### config.mk
export PLATFORM = ihp-sg13g2
export DESIGN_NAME = hyper_cord_sinh_cosh
export DESIGN_NICKNAME = d
export VERILOG_FILES = /design/src/rtl/hyper_cord_sinh_cosh.sv
export SDC_FILE = /design/constraint.sdc
export NUM_CORES = 1
export LEC_CHECK = 0
export BUFFER_PORTS_ARGS = -buffer_cell sg13g2_buf_1
export CAP_MARGIN = 25
export CORE_UTILIZATION = 30
export CTS_CLUSTER_DIAMETER = 60
export DETAILED_ROUTE_END_ITERATION = 10
export PLACE_DENSITY = 0.49
export SLEW_MARGIN = 20
export SYNTH_ARGS = -nofsm -noshare
export SYNTH_HDL_FRONTEND = slang
export SYNTH_SLANG_ARGS = --single-unit
export TNS_END_PERCENT = 100
### constraint.sdc
create_clock -name iClk -period 6.01 [get_ports iClk]
set_input_delay 1.202 -clock iClk [delete_from_list [all_inputs] [get_ports iClk]]
set_output_delay 1.202 -clock iClk [all_outputs]
set_load 0.01 [all_outputs]
### src/rtl/hyper_cord_sinh_cosh.sv
// Hyperbolic CORDIC (rotation mode) producing cosh/sinh of a Q5.2 angle as Q1.14.
// Angles with magnitude above 1.0 are clipped to 1.0 and flagged on oOvf.
module hyper_cord_sinh_cosh #(
    parameter int IDWIDTH = 8,
    parameter int ODWIDTH = 16,
    parameter int NSTEP   = 16
) (
    input  logic               iClk,
    input  logic               iRst,
    input  logic [IDWIDTH-1:0] iData,
    input  logic               iValid,
    output logic               oReady,
    output logic [ODWIDTH-1:0] oCosh,
    output logic [ODWIDTH-1:0] oSinh,
    output logic               oOvf,
    output logic               oValid,
    input  logic               iReady
);

    localparam int W       = 18;
    localparam int CW      = $clog2(NSTEP);
    localparam int FRAC_IN = 2;
    localparam int FRAC_Z  = 14;
    localparam logic signed [W-1:0] INV_KH = W'(19784);

    typedef enum logic [1:0] {IDLE, ITER, SIGN, DONE} state_t;

    // Shift sequence 1,2,3,4,4,5..13,13,14: repeats at 4 and 13 keep the series convergent.
    function automatic int shift_of(input int k);
        if (k <= 3)       return k + 1;
        else if (k <= 13) return k;
        else if (k == 14) return 13;
        else              return 14;
    endfunction

    function automatic logic signed [W-1:0] atanh_of(input int s);
        case (s)
            1:       return W'(9000);
            2:       return W'(4185);
            3:       return W'(2059);
            4:       return W'(1025);
            5:       return W'(512);
            6:       return W'(256);
            7:       return W'(128);
            8:       return W'(64);
            9:       return W'(32);
            10:      return W'(16);
            11:      return W'(8);
            12:      return W'(4);
            13:      return W'(2);
            14:      return W'(1);
            default: return '0;
        endcase
    endfunction

    state_t                 state;
    logic   [CW-1:0]        cnt;
    logic signed [W-1:0]    x, y, z;
    logic                   sgn;

    logic   [IDWIDTH-1:0]   mag, mag_sat;
    logic                   sat;
    logic signed [W-1:0]    z_init;
    logic signed [W-1:0]    xs, ys, ang;
    logic                   d_pos;
    int                     sh;

    // NOTE: every always_comb output gets a default first so no path can infer a latch.
    always_comb begin
        mag     = iData[IDWIDTH-1] ? (~iData + 1'b1) : iData;
        sat     = mag > IDWIDTH'(1 << FRAC_IN);
        mag_sat = sat ? IDWIDTH'(1 << FRAC_IN) : mag;
        z_init  = W'(mag_sat) << (FRAC_Z - FRAC_IN);
        sh      = shift_of(int'(cnt));
        xs      = x >>> sh;
        ys      = y >>> sh;
        ang     = atanh_of(sh);
        d_pos   = ~z[W-1];
    end

    // NOTE: sequential state uses non-blocking assignments so every register samples pre-edge values.
    always_ff @(posedge iClk or posedge iRst) begin
        if (iRst) begin
            state  <= IDLE;
            cnt    <= '0;
            x      <= '0;
            y      <= '0;
            z      <= '0;
            sgn    <= 1'b0;
            oReady <= 1'b0;
            oValid <= 1'b0;
            oCosh  <= '0;
            oSinh  <= '0;
            oOvf   <= 1'b0;
        end else begin
            case (state)
                IDLE: begin
                    if (iValid && oReady) begin
                        sgn    <= iData[IDWIDTH-1];
                        oOvf   <= sat;
                        x      <= INV_KH;
                        y      <= '0;
                        z      <= z_init;
                        cnt    <= '0;
                        oReady <= 1'b0;
                        state  <= ITER;
                    end else begin
                        oReady <= 1'b1;
                    end
                end
                ITER: begin
                    x   <= d_pos ? x + ys  : x - ys;
                    y   <= d_pos ? y + xs  : y - xs;
                    z   <= d_pos ? z - ang : z + ang;
                    cnt <= cnt + 1'b1;
                    if (cnt == CW'(NSTEP - 1)) state <= SIGN;
                end
                SIGN: begin
                    oCosh  <= x[ODWIDTH-1:0];
                    oSinh  <= sgn ? (ODWIDTH'(0) - y[ODWIDTH-1:0]) : y[ODWIDTH-1:0];
                    oValid <= 1'b1;
                    state  <= DONE;
                end
                DONE: begin
                    if (iReady) begin
                        oValid <= 1'b0;
                        oReady <= 1'b1;
                        state  <= IDLE;
                    end
                end
                default: state <= IDLE;
            endcase
        end
    end

endmodule

### ihp-sg13g2_excerpts/config.mk
# Some lines of ihp-sg13g2/config.mk
# The design's config.mk overrides what is set with ?=.
export DONT_USE_CELLS += \
sg13g2_lgcp_1 \
sg13g2_sighold \
sg13g2_slgcp_1 \
sg13g2_dfrbp_2
export CORE_MARGIN ?= 17.5
export PLACE_DENSITY ?= 0.65
export MIN_ROUTING_LAYER    ?= Metal2
export MAX_ROUTING_LAYER    ?= Metal5
### ihp-sg13g2_excerpts/tech.lef
# Some lines of ihp-sg13g2/lef/sg13g2_tech.lef
LAYER Metal1
  TYPE ROUTING ;
  DIRECTION HORIZONTAL ;
  PITCH 0.42 ;
  WIDTH 0.16 ;
END Metal1
LAYER Metal2
  TYPE ROUTING ;
  DIRECTION VERTICAL ;
  PITCH 0.48 ;
  WIDTH 0.20 ;
END Metal2
LAYER Metal3
  TYPE ROUTING ;
  DIRECTION HORIZONTAL ;
  PITCH 0.42 ;
  WIDTH 0.20 ;
END Metal3
LAYER Metal4
  TYPE ROUTING ;
  DIRECTION VERTICAL ;
  PITCH 0.48 ;
  WIDTH 0.20 ;
END Metal4
LAYER Metal5
  TYPE ROUTING ;
  DIRECTION HORIZONTAL ;
  PITCH 0.42 ;
  WIDTH 0.20 ;
END Metal5
# Some lines of ihp-sg13g2/lef/sg13g2_stdcell.lef
SITE CoreSite
  CLASS CORE ;
  SIZE 0.48 BY 3.78 ;
END CoreSite
### ihp-sg13g2_excerpts/setRC.tcl
# Some lines of ihp-sg13g2/setRC.tcl
# Resistance in kohm and capacitance in pF, per um of wire. Final timing uses extracted values instead.
set_layer_rc -layer Metal2 -resistance 2.53519E-03 -capacitance 1.69121E-04
set_layer_rc -layer Metal3 -resistance 1.54329E-03 -capacitance 1.82832E-04
set_layer_rc -layer Metal4 -resistance 6.31424E-04 -capacitance 1.66454E-04
set_layer_rc -layer Metal5 -resistance 6.84051E-04 -capacitance 8.57431E-05
set_wire_rc -signal -resistance 2.07259E-03 -capacitance 1.73072E-04
set_wire_rc -clock -resistance 2.48603E-03 -capacitance 1.44812E-04
### ihp-sg13g2_excerpts/cells.lib
/* Excerpt of the cell library that the flow read, with its values unchanged. It holds, for a
   selection of cell families, the type with the most instances after synthesis. It also covers part
   of the worst setup path after synthesis. Some of that path's arcs have their delay table, with
   only the index points near the path's slews and loads. The other tables are samples, cut to their
   first index points. Everything else is left out. */
/* ihp-sg13g2/lib/sg13g2_stdcell_typ_1p20V_25C.lib */
library (sg13g2_stdcell_typ_1p20V_25C) {
  delay_model : table_lookup;
  capacitive_load_unit (1,pf);
  leakage_power_unit : "1pW";
  time_unit : "1ns";
  voltage_unit : "1V";
  nom_temperature : 25;
  nom_voltage : 1.2;
  operating_conditions (sg13g2_stdcell_typ_1p20V_25C) {
    process : 1;
    temperature : 25;
    voltage : 1.2;
  }
  power_lut_template (POWER_7x7ds1) {
    variable_1 : input_transition_time;
    variable_2 : total_output_net_capacitance;
  }
  lu_table_template (TIMING_DELAY_7x7ds1) {
    variable_1 : input_net_transition;
    variable_2 : total_output_net_capacitance;
  }
  cell (sg13g2_a21oi_1) {
    area : 9.072;
    cell_leakage_power : 114.477;
    pin (Y) {
      direction : "output";
      function : "!((A1*A2)+B1)";
      max_capacitance : 0.3;
    }
    pin (A1) {
      direction : "input";
      capacitance : 0.00301392;
    }
    pin (A2) {
      direction : "input";
      capacitance : 0.00304949;
    }
    pin (B1) {
      direction : "input";
      capacitance : 0.00287829;
    }
  }
  cell (sg13g2_and3_1) {
    area : 12.7008;
    pin (X) {
      direction : "output";
      function : "(A*B*C)";
      max_capacitance : 0.3;
      timing () {
        related_pin : "C";
        timing_sense : positive_unate;
        timing_type : combinational;
        cell_fall (TIMING_DELAY_7x7ds1) {
          index_1 ("0.0186, 0.0966");
          index_2 ("0.001, 0.0234");
          values ( \
            "0.0691248, 0.127808", \
            "0.107598, 0.167" \
          );
        }
      }
    }
    pin (A) {
      direction : "input";
      capacitance : 0.00253572;
    }
    pin (B) {
      direction : "input";
      capacitance : 0.00251441;
    }
    pin (C) {
      direction : "input";
      capacitance : 0.00252248;
    }
  }
  cell (sg13g2_buf_1) {
    area : 7.2576;
    cell_leakage_power : 110.317;
    pin (X) {
      direction : "output";
      function : "A";
      max_capacitance : 0.3;
    }
    pin (A) {
      direction : "input";
      capacitance : 0.00226339;
    }
  }
  cell (sg13g2_buf_8) {
    area : 23.5872;
    pin (X) {
      direction : "output";
      function : "A";
      max_capacitance : 2.4;
      timing () {
        related_pin : "A";
        timing_sense : positive_unate;
        timing_type : combinational;
        cell_rise (TIMING_DELAY_7x7ds1) {
          index_1 ("0.0186, 0.0966");
          index_2 ("0.001, 0.1872, 0.312");
          values ( \
            "0.0558704, 0.128711, 0.172578", \
            "0.0936785, 0.167695, 0.211413" \
          );
        }
      }
    }
    pin (A) {
      direction : "input";
      capacitance : 0.00856578;
    }
  }
  cell (sg13g2_nand2_1) {
    area : 7.2576;
    cell_leakage_power : 81.2456;
    pin (Y) {
      direction : "output";
      function : "!(A*B)";
      max_capacitance : 0.3;
      internal_power () {
        related_pin : "B";
        rise_power (POWER_7x7ds1) {
          index_1 ("0.0186, 0.0966");
          index_2 ("0.001, 0.0234, 0.039");
          values ( \
            "0.00191815, 0.00206323, 0.00203896", \
            "0.00176814, 0.00192937, 0.00193448" \
          );
        }
      }
    }
    pin (A) {
      direction : "input";
      capacitance : 0.00288593;
    }
    pin (B) {
      direction : "input";
      capacitance : 0.00297812;
    }
  }
  cell (sg13g2_nand3_1) {
    area : 9.072;
    pin (Y) {
      direction : "output";
      function : "!(A*B*C)";
      max_capacitance : 0.3;
      timing () {
        related_pin : "B";
        timing_sense : negative_unate;
        timing_type : combinational;
        cell_rise (TIMING_DELAY_7x7ds1) {
          index_1 ("0.0186, 0.0966");
          index_2 ("0.001, 0.0234, 0.039");
          values ( \
            "0.0295372, 0.0930953, 0.136422", \
            "0.057047, 0.136423, 0.18092" \
          );
        }
      }
    }
    pin (A) {
      direction : "input";
      capacitance : 0.00287977;
    }
    pin (B) {
      direction : "input";
      capacitance : 0.00300949;
    }
    pin (C) {
      direction : "input";
      capacitance : 0.00297917;
    }
  }
  cell (sg13g2_nor2_1) {
    area : 7.2576;
    cell_leakage_power : 82.9235;
    pin (Y) {
      direction : "output";
      function : "!(A+B)";
      max_capacitance : 0.3;
    }
    pin (A) {
      direction : "input";
      capacitance : 0.00304068;
    }
    pin (B) {
      direction : "input";
      capacitance : 0.00291906;
    }
  }
  cell (sg13g2_o21ai_1) {
    area : 9.072;
    cell_leakage_power : 126.64;
    pin (Y) {
      direction : "output";
      function : "!((A1+A2)*B1)";
      max_capacitance : 0.3;
      internal_power () {
        related_pin : "B1";
        rise_power (POWER_7x7ds1) {
          index_1 ("0.0186, 0.0966, 0.174");
          index_2 ("0.001, 0.0234");
          values ( \
            "0.00172614, 0.00224959", \
            "0.00156982, 0.00200902", \
            "0.00172095, 0.00186158" \
          );
        }
      }
    }
    pin (A1) {
      direction : "input";
      capacitance : 0.00337155;
    }
    pin (A2) {
      direction : "input";
      capacitance : 0.0033406;
    }
    pin (B1) {
      direction : "input";
      capacitance : 0.00320963;
    }
  }
  cell (sg13g2_or4_1) {
    area : 14.5152;
    pin (X) {
      direction : "output";
      function : "(A+B+C+D)";
      max_capacitance : 0.3;
      timing () {
        related_pin : "A";
        timing_sense : positive_unate;
        timing_type : combinational;
        cell_fall (TIMING_DELAY_7x7ds1) {
          index_1 ("0.0186, 0.0966");
          index_2 ("0.001, 0.0234");
          values ( \
            "0.186325, 0.273292", \
            "0.21251, 0.299456" \
          );
        }
      }
    }
    pin (A) {
      direction : "input";
      capacitance : 0.00258785;
    }
    pin (B) {
      direction : "input";
      capacitance : 0.00249715;
    }
    pin (C) {
      direction : "input";
      capacitance : 0.00246439;
    }
    pin (D) {
      direction : "input";
      capacitance : 0.00238229;
    }
  }
}
* Cells and area after synthesis, for the excerpt's cell types *
instances and area
  cell              number  total area (µm²)
  o21ai_1           215     1950.5
  nand2_1           173     1255.6
  nor2_1            157     1139.4
  a21oi_1           127     1152.1
  buf_1             124     899.9
  nand3_1           54      489.9
  buf_8             28      660.4
  and3_1            15      190.5
  or4_1             13      188.7
  other types (30)  945     14841.1
  total             1851    22768.2

* Slew, load and delay along the worst setup path after synthesis *
OpenSTA, ideal clock, no wires.

launch
  path kind = register to register
  launch clock arrival = 0.0000 ns

arcs
  cell              timing arc  edge in and out  slew at the input (ns)  fanout  load (pF)  arc delay (ns)
  dfrbpq_1          CLK to Q    rise to fall     0.0000                  1       0.0084     0.1635
  buf_8             A to X      fall to fall     0.0358                  5       0.0298     0.0814
  buf_16            A to X      fall to fall     0.0272                  10      0.0427     0.0746
  and3_1            C to X      fall to fall     0.0242                  1       0.0036     0.0786
  buf_4             A to X      fall to fall     0.0242                  5       0.0224     0.0800
  buf_8             A to X      fall to fall     0.0322                  10      0.0282     0.0791
  or3_1             B to X      fall to fall     0.0265                  1       0.0029     0.1374
  a221oi_1          B1 to Y     fall to rise     0.0342                  2       0.0056     0.1424
  a21o_1            B1 to X     rise to rise     0.1396                  1       0.0029     0.1047
  a221oi_1          C1 to Y     rise to fall     0.0312                  1       0.0026     0.0331
  buf_2             A to X      fall to fall     0.0683                  6       0.0171     0.1061
  a221oi_1          A2 to Y     fall to rise     0.0404                  2       0.0102     0.2093
  [... 5 more ...]  -           -                -                       -       -          -
  buf_4             A to X      fall to fall     0.0875                  5       0.0131     0.1040
  or4_1             A to X      fall to fall     0.0275                  1       0.0036     0.1992
  buf_4             A to X      fall to fall     0.0440                  3       0.0087     0.0800
  nand3_1           B to Y      fall to rise     0.0229                  1       0.0087     0.0532
  buf_8             A to X      rise to rise     0.0649                  6       0.0204     0.0860
  a21oi_1           B1 to Y     rise to fall     0.0258                  1       0.0058     0.0360
  nor4_2            A to Y      fall to rise     0.0590                  5       0.0159     0.2137
  and2_1            A to X      rise to rise     0.1946                  2       0.0086     0.1476
  xnor2_1           A to Y      rise to fall     0.0531                  2       0.0060     0.0833
  o21ai_1           A2 to Y     fall to rise     0.0581                  1       0.0031     0.0884
  nand2_1           B to Y      rise to fall     0.0729                  1       0.0031     0.0618
  o21ai_1           B1 to Y     fall to rise     0.0410                  1       0.0014     0.0346

at the end point
  arrival time = 3.2853 ns
  required time = 5.8831 ns
  slack = 2.5978 ns

==> impl_results.md <==
- Via density per instance: 7.11
- Worst skew pair latency: ~0.31 ns
- Starting Density: roughly 30%
- Hold Path Stages: 2
- CTS Buffer Depth: 2
- 1st-iter DRT viols: 963
- Post-CTS Resized: 0
- Post-synthesis cell count: about 1900
- Max H-tree Level: 4
- Die H: 311 um
- Critical path class: register to register
- R2R setup slack: 1.04 ns
- CTS Buf Count: 17
- Total negative slack: 0 ns
- Max-fanout violation count: 1
- Final ANT Viol Nets: 0
- Hold Buf Count CTS: 0
- Vias in the first global route: 12700
- Largest net degree at the start of global routing: 17
- Hold crit path type: register to register
- Post-synth top area share: around a fifth
- Crit path max fanout: 8
- Global-route wire length before repair: ~91000 um
- FF-to-FF path depth: 25
- TAP cells: 0
- Final setup violation count: 0
- RSZ-0062 raised after global routing: false
- Detailed Place HPWL: a little under 50000 um
- Total Wirelength: slightly above 60000 um
- Tcrit/Tclk final: between 80% and 90%
- Top Layer Used: Metal5
- Post-route DRC: 0
- Die width: slightly above 300 um
- Vias: between 10000 and 15000
- Fmax: about 200 MHz
- Total core area: between 70000 and 80000 um^2
- Max_cap viols: 0
- Crit start category: register
- FF+latch count, synth: 96
- GRT Resource Usage Total: 8.14%
- Synth Net Count: around 1900
- Area leader, netlist: dfrbpq_1
- Required @ worst endpoint: between 6 and 7 ns
- Routability cong.: around 0.55
- Layout Cells excl Fill: ~1800
- Worst-path clk slew: approximately 0.030 ns
- CP endpoint: x[16]
- Share of cells above drive strength 1: around 2.9%
- Worst-Margin Slew: approximately 0.94 ns
- Setup crit start: cnt[0]
- Mean Syn Cell Area: roughly 12 um^2
- Diode count: 0
- Mapped cell area: ~23000 um^2
- Top cells by area, synth: dfrbpq_1, o21ai_1, mux2_1
- Nets: 1862
- Routed len/inst: 33.0 um
- Dominant synthesized flop cell: dfrbpq_1
- Min Tclk post-route: 4.97 ns
- Sequential cell area fraction in the yosys report: roughly 21%
- WP data arrival: a little over 5 ns
- Io pins: 47
- Yosys Warn Count: 1
- Post-CTS setup buffer count: 0
- Worst slew margin: approximately 62%
- Violated checks: max-fanout violations
- CTS tree: done
- # rows: 72
- Setup crit end kind: register
- Layout area overhead: -1.67%
- Metal3 wire len: roughly 29000 um
- Initial antenna violation count: 0
- Worst r2r src: cnt[0]
- FF-to-FF End: x[16]
- CTS sink cnt: 96
- Outcome: complete, but fails checks
- Slew Limit Fails: 0
- WL Metal2: slightly below 30000 um
- Final hold vios: 0
- IO buf count: 46
- Remaining global-route overflow: 0
- Routed wl Metal4: 3520 um
- Drt pass-1 iters: 5
- Die area: roughly 96000 um^2
- Clock Skews: just over 0.005 ns
- Cell count after placement: ~1800
- Clock Root Buffer: buf_8
- Yosys cell types: 39
==> cell type report <==
class / count / area [um^2]
Multi-Input combinational cell: 1424 / 14800
Fill cell: 5249 / 52500
Sequential cell: 96 / 4700
Timing Repair Buffer: 224 / 1630
Inverter: 87 / 483
Clock buffer: 17 / 749
==> cells by family (layout without fill, tap and decap cells) <==
kind of cell / Yosys count / after routing / synth area share, %
buffers and inverters: 331 / 328 / 14.2
XOR/XNOR: 94 / 94 / 5.99
multiplexers: 82 / 82 / 7.06
flip-flops: 96 / 96 / 20.7
AO/OA/AOI/OAI: 514 / 514 / 23.1
AND/OR/NAND/NOR: 734 / 734 / 28.9
==> routing by layer <==
| metal | vias up | track usage, % |
|---|---|---|
| Metal1 | 6448 | - |
| Metal2 | 6216 | 18.6 |
| Metal3 | 457 | 13.9 |
| Metal4 | 16 | 0.570 |
| Metal5 | - | 0 |
==> cells in the final DEF, fill, tap and decap left out, drive strengths merged, types with 19 or more instances in the layout <==
| cell type | instances |
|---|---|
| or2 | 25 |
| buf | 241 |
| a22oi | 67 |
| and2 | 43 |
| a21oi | 133 |
| o21ai | 215 |
| dfrbpq | 96 |
| nor3 | 67 |
| a21o | 49 |
| xor2 | 28 |
| nand2 | 178 |
| a221oi | 50 |
| nor2 | 163 |
| nand3 | 54 |
| nand3b | 23 |
| mux2 | 76 |
| nand2b | 49 |
| nand4 | 26 |
| nor4 | 19 |
| nor2b | 35 |
| inv | 87 |
| xnor2 | 66 |
==> Yosys cell counts (5+ instances only) <==
cell type / number
a21o_1: 49
a21oi_1: 127
a21oi_2: 6
a221oi_1: 50
a22oi_1: 67
and2_1: 43
and3_1: 15
and4_1: 10
buf_1: 124
buf_2: 42
buf_4: 47
buf_8: 28
dfrbpq_1: 96
inv_1: 82
inv_2: 5
mux2_1: 76
mux4_1: 6
nand2_1: 173
nand2_2: 5
nand2b_1: 46
nand3_1: 54
nand3b_1: 23
nand4_1: 26
nor2_1: 157
nor2_2: 6
nor2b_1: 34
nor3_1: 65
nor4_1: 12
nor4_2: 7
o21ai_1: 215
or2_1: 25
or3_1: 14
or4_1: 13
xnor2_1: 66
xor2_1: 28
==> worst min-delay path by stage <==
stage	to	startpoint
finish	oSinh[1]	oSinh[1]
global route	oCosh[6]	oCosh[6]
CTS	oSinh[1]	oSinh[1]
detailed placement	oSinh[1]	oSinh[1]
global placement	oCosh[6]	oCosh[6]
floorplan	z[8]	z[8]
==> state kept, by name (all words and copies together) (netlist names) <==
name,cells
z,18
y,18
oSinh,16
oCosh,16
oReady,1
x,18
cnt,4
oValid,1
sgn,1
oOvf,1
state,2
==> metrics by stage <==
step	cell area [um^2]	util, %	hold WS [ns]	setup slack, ns
after detailed placement	21600	28.9	0.275	1.18
after global routing	22400	29.9	0.291	0.583
final	22400	29.9	0.279	1.04
after global placement	21600	28.9	0.271	1.25
after CTS	22400	29.9	0.284	1.16
after floorplan	22800	-	0.270	2.60
==> critical path: stages, from the launching register on <==
cell and delay, ns:
dfrbpq_1 0.23, buf_1 0.18, buf_1 0.23, buf_1 0.21
buf_1 0.23, buf_1 0.18, nor2b_1 0.20, a22oi_1 0.11
a21oi_1 0.14, o21ai_1 0.23, a221oi_1 0.20, or4_1 0.13
nand3_1 0.20, a21o_1 0.21, nand4_1 0.07, nand4_1 0.24
o21ai_1 0.45, a221oi_1 0.11, nor3_1 0.21, and2_1 0.19
a221oi_1 0.17, nor3_2 0.17, a21oi_1 0.08, nor4_2 0.22
a21o_1 0.16, a21o_1 0.10
Power is not shown: default switching activity piles up to over one toggle a cycle in this logic, so the estimate is an artifact.
